--- config.mk ---
export PLATFORM = asap7
export DESIGN_NAME = sram_stream_reader_flat
export DESIGN_NICKNAME = d
export VERILOG_FILES = /design/src/rtl/sram_stream_reader_if.sv /design/src/rtl/sram_stream_reader.sv /design/src/flat_wrapper.sv
export SDC_FILE = /design/constraint.sdc
export NUM_CORES = 1
export LEC_CHECK = 0
export ABC_AREA = 1
export BUFFER_PORTS_ARGS = -buffer_cell BUFx2_ASAP7_75t_R
export CAP_MARGIN = 20
export CORE_UTILIZATION = 40
export CORNER = BC
export CTS_BUF_LIST = BUFx16f_ASAP7_75t_R
export CTS_CLUSTER_SIZE = 12
export DETAILED_ROUTE_END_ITERATION = 10
export GPL_TIMING_DRIVEN = 0
export HOLD_SLACK_MARGIN = 2.0
export PLACE_DENSITY = 0.57
export SETUP_SLACK_MARGIN = 5.0
export SYNTH_ARGS = -nofsm -noshare
export SYNTH_HDL_FRONTEND = slang
export SYNTH_SLANG_ARGS = --single-unit
--- constraint.sdc ---
# times in ps, capacitances in fF
create_clock -name clk -period 250 [get_ports clk]
set_input_delay 50 -clock clk [delete_from_list [all_inputs] [get_ports clk]]
set_output_delay 50 -clock clk [all_outputs]
set_load 1 [all_outputs]
--- src/rtl/sram_stream_reader_if.sv ---
// Avalon-MM read master toward the SRAM bridge plus the streaming output
// of sram_stream_reader, bundled as one interface.
interface sram_stream_reader_if;
    logic        m_chipselect_n;
    logic        m_read_n;
    logic        m_write_n;
    logic [1:0]  m_byteenable_n;
    logic [19:0] m_address;
    logic [15:0] m_readdata;
    logic [15:0] st_data;
    logic        st_valid;
    logic        st_ready;

    modport master (
        output m_chipselect_n, m_read_n, m_write_n, m_byteenable_n, m_address,
        output st_data, st_valid,
        input  m_readdata, st_ready
    );

    modport slave (
        input  m_chipselect_n, m_read_n, m_write_n, m_byteenable_n, m_address,
        input  st_data, st_valid,
        output m_readdata, st_ready
    );
endinterface

--- src/rtl/sram_stream_reader.sv ---
// Streams a block of SRAM words through a small FWFT FIFO onto a ready/valid port.
// Optional macro SRAM_STREAM_READER_WRAP_EN: loop over the block until stop.
module sram_stream_reader #(
    parameter int WAIT_CYCLES = 1,
    parameter int FIFO_DEPTH  = 8
) (
    input  logic                 clk,
    input  logic                 reset,
    input  logic                 start,
    input  logic                 stop,
    input  logic [19:0]          base_addr,
    input  logic [19:0]          word_count,
    output logic                 busy,
    output logic                 done,
    sram_stream_reader_if.master bus
);
    localparam int                PTR_W     = $clog2(FIFO_DEPTH);
    localparam int                CNT_W     = PTR_W + 1;
    localparam logic [CNT_W-1:0]  DEPTH_C   = CNT_W'(FIFO_DEPTH);
    localparam logic [3:0]        WAIT_LAST = 4'(WAIT_CYCLES);

    typedef enum logic [1:0] {IDLE, READ, PAUSE, DONE} state_t;

    state_t             state, state_next;
    logic [19:0]        addr, remaining;
    logic [3:0]         wait_cnt;
    logic               stop_seen;
    logic               read_active, accept, read_last, end_xfer;

    logic [15:0]        mem [FIFO_DEPTH];
    logic [PTR_W-1:0]   wr_ptr, rd_ptr;
    logic [CNT_W-1:0]   mem_count, occupancy, occ_after;
    logic               out_valid;
    logic [15:0]        out_data;
    logic               push, pop, load, fifo_full;

    assign read_last = (state == READ) && (wait_cnt == WAIT_LAST);
    assign push      = read_last;
    assign pop       = out_valid && bus.st_ready;
    // The output register refills from memory one cycle after a push, which
    // is where the extra cycle of start-to-valid latency comes from.
    assign load      = (mem_count != '0) && (!out_valid || bus.st_ready);
    assign occupancy = mem_count + CNT_W'(out_valid);
    assign fifo_full = (occupancy == DEPTH_C);
    assign occ_after = occupancy + CNT_W'(push) - CNT_W'(pop);

`ifdef SRAM_STREAM_READER_WRAP_EN
    assign end_xfer = stop || stop_seen;
`else
    assign end_xfer = stop || stop_seen || (remaining == 20'd1);
`endif

    always_ff @(posedge clk or posedge reset) begin
        // NOTE: every register update uses <= so all flops sample pre-edge values together.
        if (reset) state <= IDLE;
        else       state <= state_next;
    end

    always_comb begin
        // NOTE: defaults first, so no path through the case leaves an output unassigned (no latches).
        state_next  = state;
        busy        = 1'b1;
        done        = 1'b0;
        read_active = 1'b0;
        accept      = 1'b0;
        case (state)
            IDLE: begin
                busy = 1'b0;
                if (start) begin
                    if (word_count == 20'd0) begin
                        state_next = DONE;
                    end else begin
                        accept     = 1'b1;
                        state_next = fifo_full ? PAUSE : READ;
                    end
                end
            end
            READ: begin
                read_active = 1'b1;
                if (read_last) begin
                    if (end_xfer)                  state_next = DONE;
                    else if (occ_after == DEPTH_C) state_next = PAUSE;
                    else                           state_next = READ;
                end
            end
            PAUSE: begin
                if (stop)            state_next = DONE;
                else if (!fifo_full) state_next = READ;
            end
            DONE: begin
                done       = 1'b1;
                state_next = IDLE;
            end
            default: state_next = IDLE;
        endcase
    end

    assign bus.m_chipselect_n = !read_active;
    assign bus.m_read_n       = !read_active;
    assign bus.m_write_n      = 1'b1;
    assign bus.m_byteenable_n = 2'b00;
    assign bus.m_address      = addr;

`ifdef SRAM_STREAM_READER_WRAP_EN
    logic [19:0] base_q, count_q;

    always_ff @(posedge clk or posedge reset) begin
        if (reset) begin
            base_q  <= '0;
            count_q <= '0;
        end else if (accept) begin
            base_q  <= base_addr;
            count_q <= word_count;
        end
    end
`endif

    always_ff @(posedge clk or posedge reset) begin
        if (reset) begin
            addr      <= '0;
            remaining <= '0;
            wait_cnt  <= '0;
            stop_seen <= 1'b0;
        end else begin
            if (accept) begin
                addr      <= base_addr;
                remaining <= word_count;
            end else if (push) begin
`ifdef SRAM_STREAM_READER_WRAP_EN
                if (remaining == 20'd1) begin
                    addr      <= base_q;
                    remaining <= count_q;
                end else begin
                    addr      <= addr + 20'd1;
                    remaining <= remaining - 20'd1;
                end
`else
                addr      <= addr + 20'd1;
                remaining <= remaining - 20'd1;
`endif
            end
            wait_cnt  <= (state == READ && !read_last) ? wait_cnt + 4'd1 : 4'd0;
            // A stop during an access is held until that access completes.
            stop_seen <= (state == READ) && !read_last && (stop_seen || stop);
        end
    end

    always_ff @(posedge clk or posedge reset) begin
        if (reset) begin
            wr_ptr    <= '0;
            rd_ptr    <= '0;
            mem_count <= '0;
            out_valid <= 1'b0;
            out_data  <= '0;
        end else begin
            if (push) wr_ptr <= wr_ptr + PTR_W'(1);
            if (load) begin
                rd_ptr   <= rd_ptr + PTR_W'(1);
                out_data <= mem[rd_ptr];
            end
            mem_count <= mem_count + CNT_W'(push) - CNT_W'(load);
            if (load)     out_valid <= 1'b1;
            else if (pop) out_valid <= 1'b0;
        end
    end

    // NOTE: storage array has no reset; the pointers and count alone define what is valid.
    always_ff @(posedge clk) begin
        if (push) mem[wr_ptr] <= bus.m_readdata;
    end

    assign bus.st_valid = out_valid;
    assign bus.st_data  = out_data;
endmodule
--- src/flat_wrapper.sv ---
// flat-port wrapper written by rule: the top's interface ports become plain ports
module sram_stream_reader_flat 
#(
    parameter int WAIT_CYCLES = 1,
    parameter int FIFO_DEPTH  = 8
)
  (clk, reset, start, stop, base_addr, word_count, busy, done, bus_m_chipselect_n, bus_m_read_n, bus_m_write_n, bus_m_byteenable_n, bus_m_address, bus_st_data, bus_st_valid, bus_m_readdata, bus_st_ready);
  sram_stream_reader_if bus_i ();
  input  logic clk;
  input  logic reset;
  input  logic start;
  input  logic stop;
  input  logic [19:0] base_addr;
  input  logic [19:0] word_count;
  output logic busy;
  output logic done;
  output wire logic [$bits(bus_i.m_chipselect_n)-1:0] bus_m_chipselect_n;
  output wire logic [$bits(bus_i.m_read_n)-1:0] bus_m_read_n;
  output wire logic [$bits(bus_i.m_write_n)-1:0] bus_m_write_n;
  output wire logic [$bits(bus_i.m_byteenable_n)-1:0] bus_m_byteenable_n;
  output wire logic [$bits(bus_i.m_address)-1:0] bus_m_address;
  output wire logic [$bits(bus_i.st_data)-1:0] bus_st_data;
  output wire logic [$bits(bus_i.st_valid)-1:0] bus_st_valid;
  input wire logic [$bits(bus_i.m_readdata)-1:0] bus_m_readdata;
  input wire logic [$bits(bus_i.st_ready)-1:0] bus_st_ready;
  assign bus_m_chipselect_n = bus_i.m_chipselect_n;
  assign bus_m_read_n = bus_i.m_read_n;
  assign bus_m_write_n = bus_i.m_write_n;
  assign bus_m_byteenable_n = bus_i.m_byteenable_n;
  assign bus_m_address = bus_i.m_address;
  assign bus_st_data = bus_i.st_data;
  assign bus_st_valid = bus_i.st_valid;
  assign bus_i.m_readdata = bus_m_readdata;
  assign bus_i.st_ready = bus_st_ready;
  sram_stream_reader #(.WAIT_CYCLES(WAIT_CYCLES), .FIFO_DEPTH(FIFO_DEPTH)) u_core (.clk(clk), .reset(reset), .start(start), .stop(stop), .base_addr(base_addr), .word_count(word_count), .busy(busy), .done(done), .bus(bus_i));
endmodule
==> results.txt, run 1 <==
----------------------------------------------------
[Logic synthesis]
  Total standard cell area after synthesis ... 151.6 um2
  Synth Flop Type ... DFFHQNx1_ASAP7_75t_R
  Number of cells produced by synthesis ... 1117
  Mean instance size in the synthesized netlist ... 0.1357 um2
  Number of synthesized register bits ... 202
  Commonest cells post-synth ... 178 x AO21x1_ASAP7_75t_R, 140 x NAND2x1_ASAP7_75t_R, 128 x DFFHQNx1_ASAP7_75t_R, 107 x OA21x2_ASAP7_75t_R, 85 x INVx1_ASAP7_75t_R
  Dominant cell type by area after synthesis ... DFFHQNx1_ASAP7_75t_R
  Top cell type's share of synthesized area ... 24.62%
  Fraction of the yosys area taken by sequential cells ... 43.13%
  Number of warnings issued by yosys ... 1
  Most repeated cell in the gate-level netlist after synthesis ... AO21x1_ASAP7_75t_R
  Share of async-settable or async-resettable flops after synthesis ... 36.63%
  Largest cells by area after synthesis ... DFFHQNx1_ASAP7_75t_R 25%, DFFASRHQNx1_ASAP7_75t_R 19%, AO21x1_ASAP7_75t_R 10%
  Cell variety after synth ... 41

[Floorplan]
  Floorplan die height ... 21.47 um
  I/O Pins ... 105
  Chip width ... 21.47 um
  Overall die area ... 460.8 um2
  Placeable core area ... 372.7 um2
  Starting utilization of the core area ... 40.67%
  Site row count ... 71

[Timing]
  Rel. slew slack ... 55.22%
  Min Tclk post-route ... 240.3 ps
  Final number of setup-violating endpoints ... 0
  Setup Skew ... 6.324 ps
  Number of max-slew violations in the final report ... 0
  RSZ-0062 raised after global routing ... true
  Count of endpoints failing hold in the final timing report ... 0
  TNS Setup ... 0 ps
  Post-route clock period utilization ... 96.10%
  Worst hold slack ... 5.067 ps
  Transition time at the pin with the least slew margin ... 143.3 ps
  Achievable Freq ... 4.162 GHz

[Finish]
  Filler cell count in the final layout ... 2044
  Final std cells w/o fill ... 1489
  Fin nets ... 1399
  Antenna diode count ... 0
  Fraction of final layout cells sized beyond drive strength 1 ... 29.55%
  Growth of design area from synthesis to finish ... 16.35%

[Pwr]
  Areal power density over the cells ... 44610 nW/um2
  Worst VDD drop ... 11200 uV
  Leakage dissipation ... 98.23 nW

[Setup path]
  Critical path startpoint category ... register
  CP Buf/Inv Count ... 3
  Critical-path cell list ... NAND2x1 > NOR3x2 > BUFx6f > NAND2x2 > FAx1 > INVx1 > OAI21x1 > INVx1 > OAI21x1 > AOI21x1 > OAI21x1 > AOI21x1
  Data required time of the worst path ... 294 ps
  Data arrival time at the worst-slack endpoint ... 284 ps
  Worst Path Class, Setup ... reg2reg
  Kind of cell adding the most delay to the critical path ... simple AND/OR/NAND/NOR gates
  Crit path max fanout ... 3
  Library cell appearing most often on the critical path ... OAI21x1_ASAP7_75t_R
  Endpoint kind of the worst setup timing path ... register
  Stage delay of the slowest cell on the critical path ... 50 ps
  Standard cell with the maximum stage delay on the critical path ... DFFASRHQNx1_ASAP7_75t_R

[Clock tree]
  Number of buffers inserted during clock tree synthesis ... 20
  Clock Sink Count ... 202
  H-tree levels ... 1
  Worst-path clk slew ... 10 ps
  Clock root buffer ... BUFx16f_ASAP7_75t_R
  Hold_buf cts ... 0
  Clock latency at the later pin of the worst-skew pair ... 58 ps
  Buffer depth of the longest clock path ... 3
  Clock tree from TritonCTS ... done

[GRT]
  Total gr overflow ... 0
  Vias in the first global route ... 9827
  Total GRT Usage ... 9.153%
  First-pass GRT wire length ... 5.330 mm
  Maximum number of pins on one net before global-route repair ... 39

[Detailed routing]
  Router iterations before antenna repair ... 4
  Final routed wire length divided by cell count ... 2.373 um
  Routed via count ... 10670
  Detailed-route DRC error count ... 0
  Post-route antenna net violation count ... 0
  Initial drt markers ... 182
  Vias per inst ... 7.166
  Post-Route WL ... 3.533 mm

[Run]
  Number of max-cap violations ... 0

[Status]
  Run status ... completed

[Place]
  Cells after DPL ... 1435
  Detailed placer's ending HPWL ... 2.585 mm
  Number of port buffers ... 100
  Last weighted congestion value of the routability-driven placer ... 0.5665

[Min path]
  Hold Path Class ... in2reg

----------------------------------------------------
cells by family (layout without fill, tap and decap cells):
group,Yosys count,count (layout),synth area share (%)
AO/OA/AOI/OAI,407,407,27.89
AND/OR/NAND/NOR,311,311,19.04
flip-flops,202,202,43.13
buffers and inverters,165,320,6.656
XOR/XNOR,28,28,2.963
adder cells (fa/ha/maj),2,2,0.2693
other,2,77,0.05771
where the power goes:
part / internal (mW) / switching (mW) / total, mW
registers: 2.23 / 0.463 / 2.70
clock network: 0.750 / 0.521 / 1.27
logic: 1.97 / 1.93 / 3.90
total: 4.96 / 2.91 / 7.87
worst reg2reg max path: cells and delay by family (launching register included):
kind	cells	stage delay [ps]
buf+inv	3	39
simple gates	3	56
compound gates	5	51
flops	1	50
fa+ha+maj	1	31
final cells by class:
| class | count | area, um2 | area share, % |
|---|---|---|---|
| multi-input combinational | 748 | 76.05 | 43.12 |
| sequential | 202 | 65.38 | 37.07 |
| timing repair buffer | 122 | 9.564 | 5.423 |
| clock buffer | 20 | 6.415 | 3.638 |
| buffer | 72 | 6.065 | 3.439 |
| inverter | 93 | 4.287 | 2.431 |
| tap | 142 | 4.141 | 2.348 |
| tie | 77 | 3.368 | 1.910 |
| clock inverter | 13 | 1.094 | 0.6200 |
per-layer routing:
| layer | wire, um | part of all wire [%] | track usage [%] | vias up |
|---|---|---|---|---|
| M1 | - | - | - | 4108 |
| M2 | 1458 | 41 | 21.95 | 6020 |
| M3 | 1755 | 50 | 19.28 | 449 |
| M4 | 226 | 6.4 | 1.526 | 93 |
| M5 | 91 | 2.6 | 1.544 | 0 |
| M6 | 0 | 0 | 0 | 0 |
| M7 | 0 | 0 | 0 | - |
repair_timing:
action                                  4_1_cts  5_1_grt
endpoints found under the setup margin       76       75
pin swaps                                     1       10
setup buffers                                 9       12
gates resized for setup                       1       13
stage by stage:
step | instance area [um2] | power (mW) | utilization [%] | worst slack, ps
3_3_place_gp | 166.3 | 6.495 | 44.62 | -25.65
6_report | 176.4 | 7.867 | 47.32 | 9.743
4_1_cts | 175.0 | 7.838 | 46.97 | 5.416
2_1_floorplan | 154.9 | 5.953 | - | 6.489
3_5_place_dp | 166.6 | 6.514 | 44.71 | -26.34
5_1_grt | 176.4 | 8.147 | 47.32 | -1.406
cell usage in the layout, fill, tap and decap left out, types with 17 or more instances in the layout:
| cell | Yosys | final |
|---|---|---|
| DFFASRHQNx1_ASAP7_75t_R | 74 | 74 |
| AND2x2_ASAP7_75t_R | 18 | 18 |
| DFFHQNx1_ASAP7_75t_R | 128 | 128 |
| INVx1_ASAP7_75t_R | 85 | 95 |
| AOI22x1_ASAP7_75t_R | 17 | 17 |
| BUFx2_ASAP7_75t_R | 57 | 150 |
| BUFx16f_ASAP7_75t_R | 0 | 21 |
| XOR2x2_ASAP7_75t_R | 24 | 24 |
| NAND2x1_ASAP7_75t_R | 140 | 140 |
| BUFx3_ASAP7_75t_R | 8 | 30 |
| OAI21x1_ASAP7_75t_R | 53 | 53 |
| OAI22x1_ASAP7_75t_R | 18 | 18 |
| AND3x1_ASAP7_75t_R | 37 | 37 |
| OA21x2_ASAP7_75t_R | 107 | 107 |
| NOR2x1_ASAP7_75t_R | 76 | 76 |
| AO21x1_ASAP7_75t_R | 178 | 178 |
| TIEHIx1_ASAP7_75t_R | 1 | 75 |
flip-flops by register name, summed over array words and instances (netlist names):
name and flops:
u_core.bus.m_address 20, u_core.remaining 20, u_core.bus.st_valid 1, u_core.rd_ptr 3, u_core.mem_count 4, u_core.state 2, u_core.bus.st_data 16, u_core.wr_ptr 3
u_core.mem 128, u_core.wait_cnt 4, u_core.stop_seen 1
path summary, 6_finish.rpt:
kind / start / cells after the start / endpoint / slack [ps]
worst max-delay path: u_core.wait_cnt[1]$_DFF_PP0_ / 12 / u_core.state[1]$_DFFE_PP0P_ / 10
worst min-delay path: base_addr[0] / 3 / u_core.bus.m_address[0]$_DFFE_PP0P_ / 5
worst max register to register: u_core.wait_cnt[1]$_DFF_PP0_ / 12 / u_core.state[1]$_DFFE_PP0P_ / 10
worst min register to register: u_core.bus.st_data[7]$_DFFE_PP0P_ / 1 / u_core.bus.st_data[7]$_DFFE_PP0P_ / 40
max in group asynchronous: reset / 3 / u_core.bus.st_data[15]$_DFFE_PP0P_ / 145
min in group asynchronous: reset / 2 / u_core.bus.m_address[12]$_DFFE_PP0P_ / 23
(Power assumes the default switching activity.)
==> run 2: changes to the inputs <==
- CAP_MARGIN: 20 -> 25
- PLACE_DENSITY: 0.57 -> 0.59
- SKIP_LAST_GASP: unset -> 1
- clock period: 250 -> 210 ps (I/O delays scaled with it)
==> results.txt, run 2 (synthesis results as in run 1) <==
----------------------------------------------------
[Floorplan]
  Placeable core area ... 372.7 um2 (unchanged)
  Overall die area ... 460.8 um2 (unchanged)
  Starting utilization of the core area ... 40.67% (unchanged)
  Floorplan die height ... 21.47 um (unchanged)
  Site row count ... 71 (unchanged)
  Chip width ... 21.47 um (unchanged)
  I/O Pins ... 105 (unchanged)

[Clock tree]
  H-tree levels ... 1 (unchanged)
  Buffer depth of the longest clock path ... 3 (unchanged)
  Clock root buffer ... BUFx16f_ASAP7_75t_R (unchanged)
  Worst-path clk slew ... 10 ps (about the same)
  Clock Sink Count ... 202 (unchanged)
  Clock tree from TritonCTS ... done (unchanged)
  Clock latency at the later pin of the worst-skew pair ... 60 ps (was 58 ps)
  Number of buffers inserted during clock tree synthesis ... 20 (unchanged)

[Status]
  Run status ... complete, but fails checks (was completed)
  Failing checks ... setup timing

[Setup path]
  Startpoint of the worst setup timing path ... u_core.mem_count[0]$_DFF_PP0_ (was u_core.wait_cnt[1]$_DFF_PP0_)
  Reg2reg start ... u_core.mem_count[0]$_DFF_PP0_ (was u_core.wait_cnt[1]$_DFF_PP0_)
  Critical path startpoint category ... register (unchanged)
  Worst Path Class, Setup ... reg2reg (unchanged)
  RR Endpoint ... u_core.state[1]$_DFFE_PP0P_ (unchanged)
  Capturing element of the worst setup path ... u_core.state[1]$_DFFE_PP0P_ (unchanged)
  Endpoint kind of the worst setup timing path ... register (unchanged)
  Data arrival time at the worst-slack endpoint ... 265 ps (was 284 ps)
  Data required time of the worst path ... 252 ps (was 294 ps)
  Reg2reg setup slack ... -12 ps (was 10 ps)
  R2R depth ... 12 (unchanged)
  Crit path max fanout ... 5 (was 3)

[Place]
  Last weighted congestion value of the routability-driven placer ... 0.5612 (was 0.5665)
  Number of port buffers ... 100 (unchanged)
  Detailed placer's ending HPWL ... 2.578 mm (was 2.585 mm)
  Pre-CTS worst setup slack ... -52.99 ps (was -26.34 ps)
  Cells after DPL ... 1436 (was 1435)
  Placed Area ... 168.2 um2 (was 166.6 um2)

[Finish]
  Most common cell after layout, fill and taps aside ... AO21x1_ASAP7_75t_R (unchanged)
  Growth of design area from synthesis to finish ... 29.62% (was 16.35%)
  Antenna diode count ... 0 (unchanged)
  Top register by number of flip-flops ... u_core.mem (unchanged)
  Core utilization of the finished layout ... 52.72% (was 47.32%)
  Footprint of the multi-input gates ... 81.59 um2 (was 76.05 um2)
  Number of flip-flops in the largest register ... 128 (unchanged)
  Final std cells w/o fill ... 1609 (was 1489)
  Register Area ... 65.38 um2 (unchanged)
  Filler cell count in the final layout ... 1943 (was 2044)
  Post-layout instance area ... 196.5 um2 (was 176.4 um2)
  Fraction of final layout cells sized beyond drive strength 1 ... 41.92% (was 29.55%)
  Commonest cells after routing, fill and taps aside ... 178 x AO21x1_ASAP7_75t_R, 161 x BUFx2_ASAP7_75t_R, 128 x DFFHQNx1_ASAP7_75t_R (was 178 x AO21x1_ASAP7_75t_R, 150 x BUFx2_ASAP7_75t_R, 140 x NAND2x1_ASAP7_75t_R)
  Fin nets ... 1520 (was 1399)

[Detailed routing]
  Routed via count ... 11281 (was 10670)
  Final routed wire length divided by cell count ... 2.333 um (was 2.373 um)
  Post-route antenna net violation count ... 0 (unchanged)
  Initial drt markers ... 214 (was 182)
  Detailed-route DRC error count ... 0 (unchanged)
  Post-Route WL ... 3.754 mm (was 3.533 mm)
  Vias per inst ... 7.011 (was 7.166)
  Router iterations before antenna repair ... 4 (unchanged)

[Min path]
  Hold Path Class ... in2reg (unchanged)

[Timing]
  Setup Skew ... 8.178 ps (was 6.324 ps)
  Rel. slew slack ... 83.91% (was 55.22%)
  Min Tclk post-route ... 222.3 ps (was 240.3 ps)
  Number of max-slew violations in the final report ... 0 (unchanged)
  Achievable Freq ... 4.498 GHz (was 4.162 GHz)
  Transition time at the pin with the least slew margin ... 51.48 ps (was 143.3 ps)
  Worst path setup slack after routing ... -12.30 ps (was 9.743 ps)
  RSZ-0062 raised after global routing ... true (unchanged)
  TNS Setup ... -611.4 ps (was 0 ps)
  Count of endpoints failing hold in the final timing report ... 0 (unchanged)
  Post-route clock period utilization ... 105.9% (was 96.10%)
  Final number of setup-violating endpoints ... 120 (was 0)

[GRT]
  Maximum number of pins on one net before global-route repair ... 38 (was 39)
  Total GRT Usage ... 9.790% (was 9.153%)
  First-pass GRT wire length ... 5.708 mm (was 5.330 mm)
  Total gr overflow ... 0 (unchanged)
  Vias in the first global route ... 10467 (was 9827)

[Run]
  Number of max-cap violations ... 0 (unchanged)

[Pwr]
  Leakage dissipation ... 124.5 nW (was 98.23 nW)
  Areal power density over the cells ... 51510 nW/um2 (was 44610 nW/um2)
  Worst VDD drop ... 12580 uV (was 11200 uV)

----------------------------------------------------
==> run 2: timing repair <==
action | 4_1_cts | 5_1_grt
pin swaps | 33 | 27
setup endpoints to repair | 182 | 174
hold endpoints to repair | 34 | 0
setup buffers | 72 | 21
hold buffers | 31 | 0
gates cloned | 18 | 3
gates resized for setup | 109 | 91
==> run 2: through the flow <==
stage / hold WS (ps) / total power [mW]
3_3_place_gp: 39.34 / 7.760
5_1_grt: 2.609 / 10.45
6_report: 2.886 / 10.12
2_1_floorplan: 37.94 / 7.119
3_5_place_dp: 39.14 / 7.781
4_1_cts: 2.472 / 9.815
==> run 2: area by class of cell <==
class / count / area share [%]
Buffer: 72 / 4.267
Clock buffer: 20 / 3.265
Clock inverter: 12 / 0.5343
Inverter: 93 / 2.204
Multi-Input combinational cell: 748 / 41.53
Sequential cell: 202 / 33.28
Tap cell: 142 / 2.108
Tie cell: 77 / 1.714
Timing Repair Buffer: 243 / 11.10
==> run 2: worst max-delay path: stages (launching register included) <==
cell and delay (ps):
DFFASRHQNx1_ASAP7_75t_R 41, BUFx6f_ASAP7_75t_R 18, NOR2x2_ASAP7_75t_R 10, XOR2x2_ASAP7_75t_R 28, INVx3_ASAP7_75t_R 7, FAx1_ASAP7_75t_R 32, INVx1_ASAP7_75t_R 11, OAI21x1_ASAP7_75t_R 11
INVx1_ASAP7_75t_R 10, OAI21x1_ASAP7_75t_R 10, AOI21x1_ASAP7_75t_R 12, OAI21x1_ASAP7_75t_R 9, AOI21x1_ASAP7_75t_R 9
==> run 2: worst min path at each step <==
stage | endpoint | startpoint | depth (start not counted) | slack, ps
final | u_core.remaining[1]$_DFFE_PP0P_ | word_count[1] | 2 | 3
after floorplan | u_core.bus.st_data[0]$_DFFE_PP0P_ | u_core.bus.st_data[0]$_DFFE_PP0P_ | 1 | 38
after global placement | u_core.bus.st_data[9]$_DFFE_PP0P_ | u_core.bus.st_data[9]$_DFFE_PP0P_ | 1 | 39
after global routing | u_core.bus.m_address[5]$_DFFE_PP0P_ | base_addr[5] | 2 | 3
after detailed placement | u_core.bus.st_data[9]$_DFFE_PP0P_ | u_core.bus.st_data[9]$_DFFE_PP0P_ | 1 | 39
after CTS | u_core.remaining[1]$_DFFE_PP0P_ | word_count[1] | 2 | 2
==> run 2: power breakdown <==
| part | internal, mW | switching (mW) | leakage [nW] |
|---|---|---|---|
| logic | 2.84 | 2.46 | 89.0 |
| registers | 2.66 | 0.650 | 28.5 |
| clock network | 0.891 | 0.623 | 7.05 |
==> run 2: layer usage <==
metal | wire length, um | global-route usage, % | share of wire, %
M2 | 1466 | 22.74 | 39
M3 | 1959 | 21.47 | 52
M4 | 225 | 1.348 | 6.0
M5 | 103 | 1.615 | 2.7
M6 | 0 | 0 | 0
M7 | 0 | 0 | 0
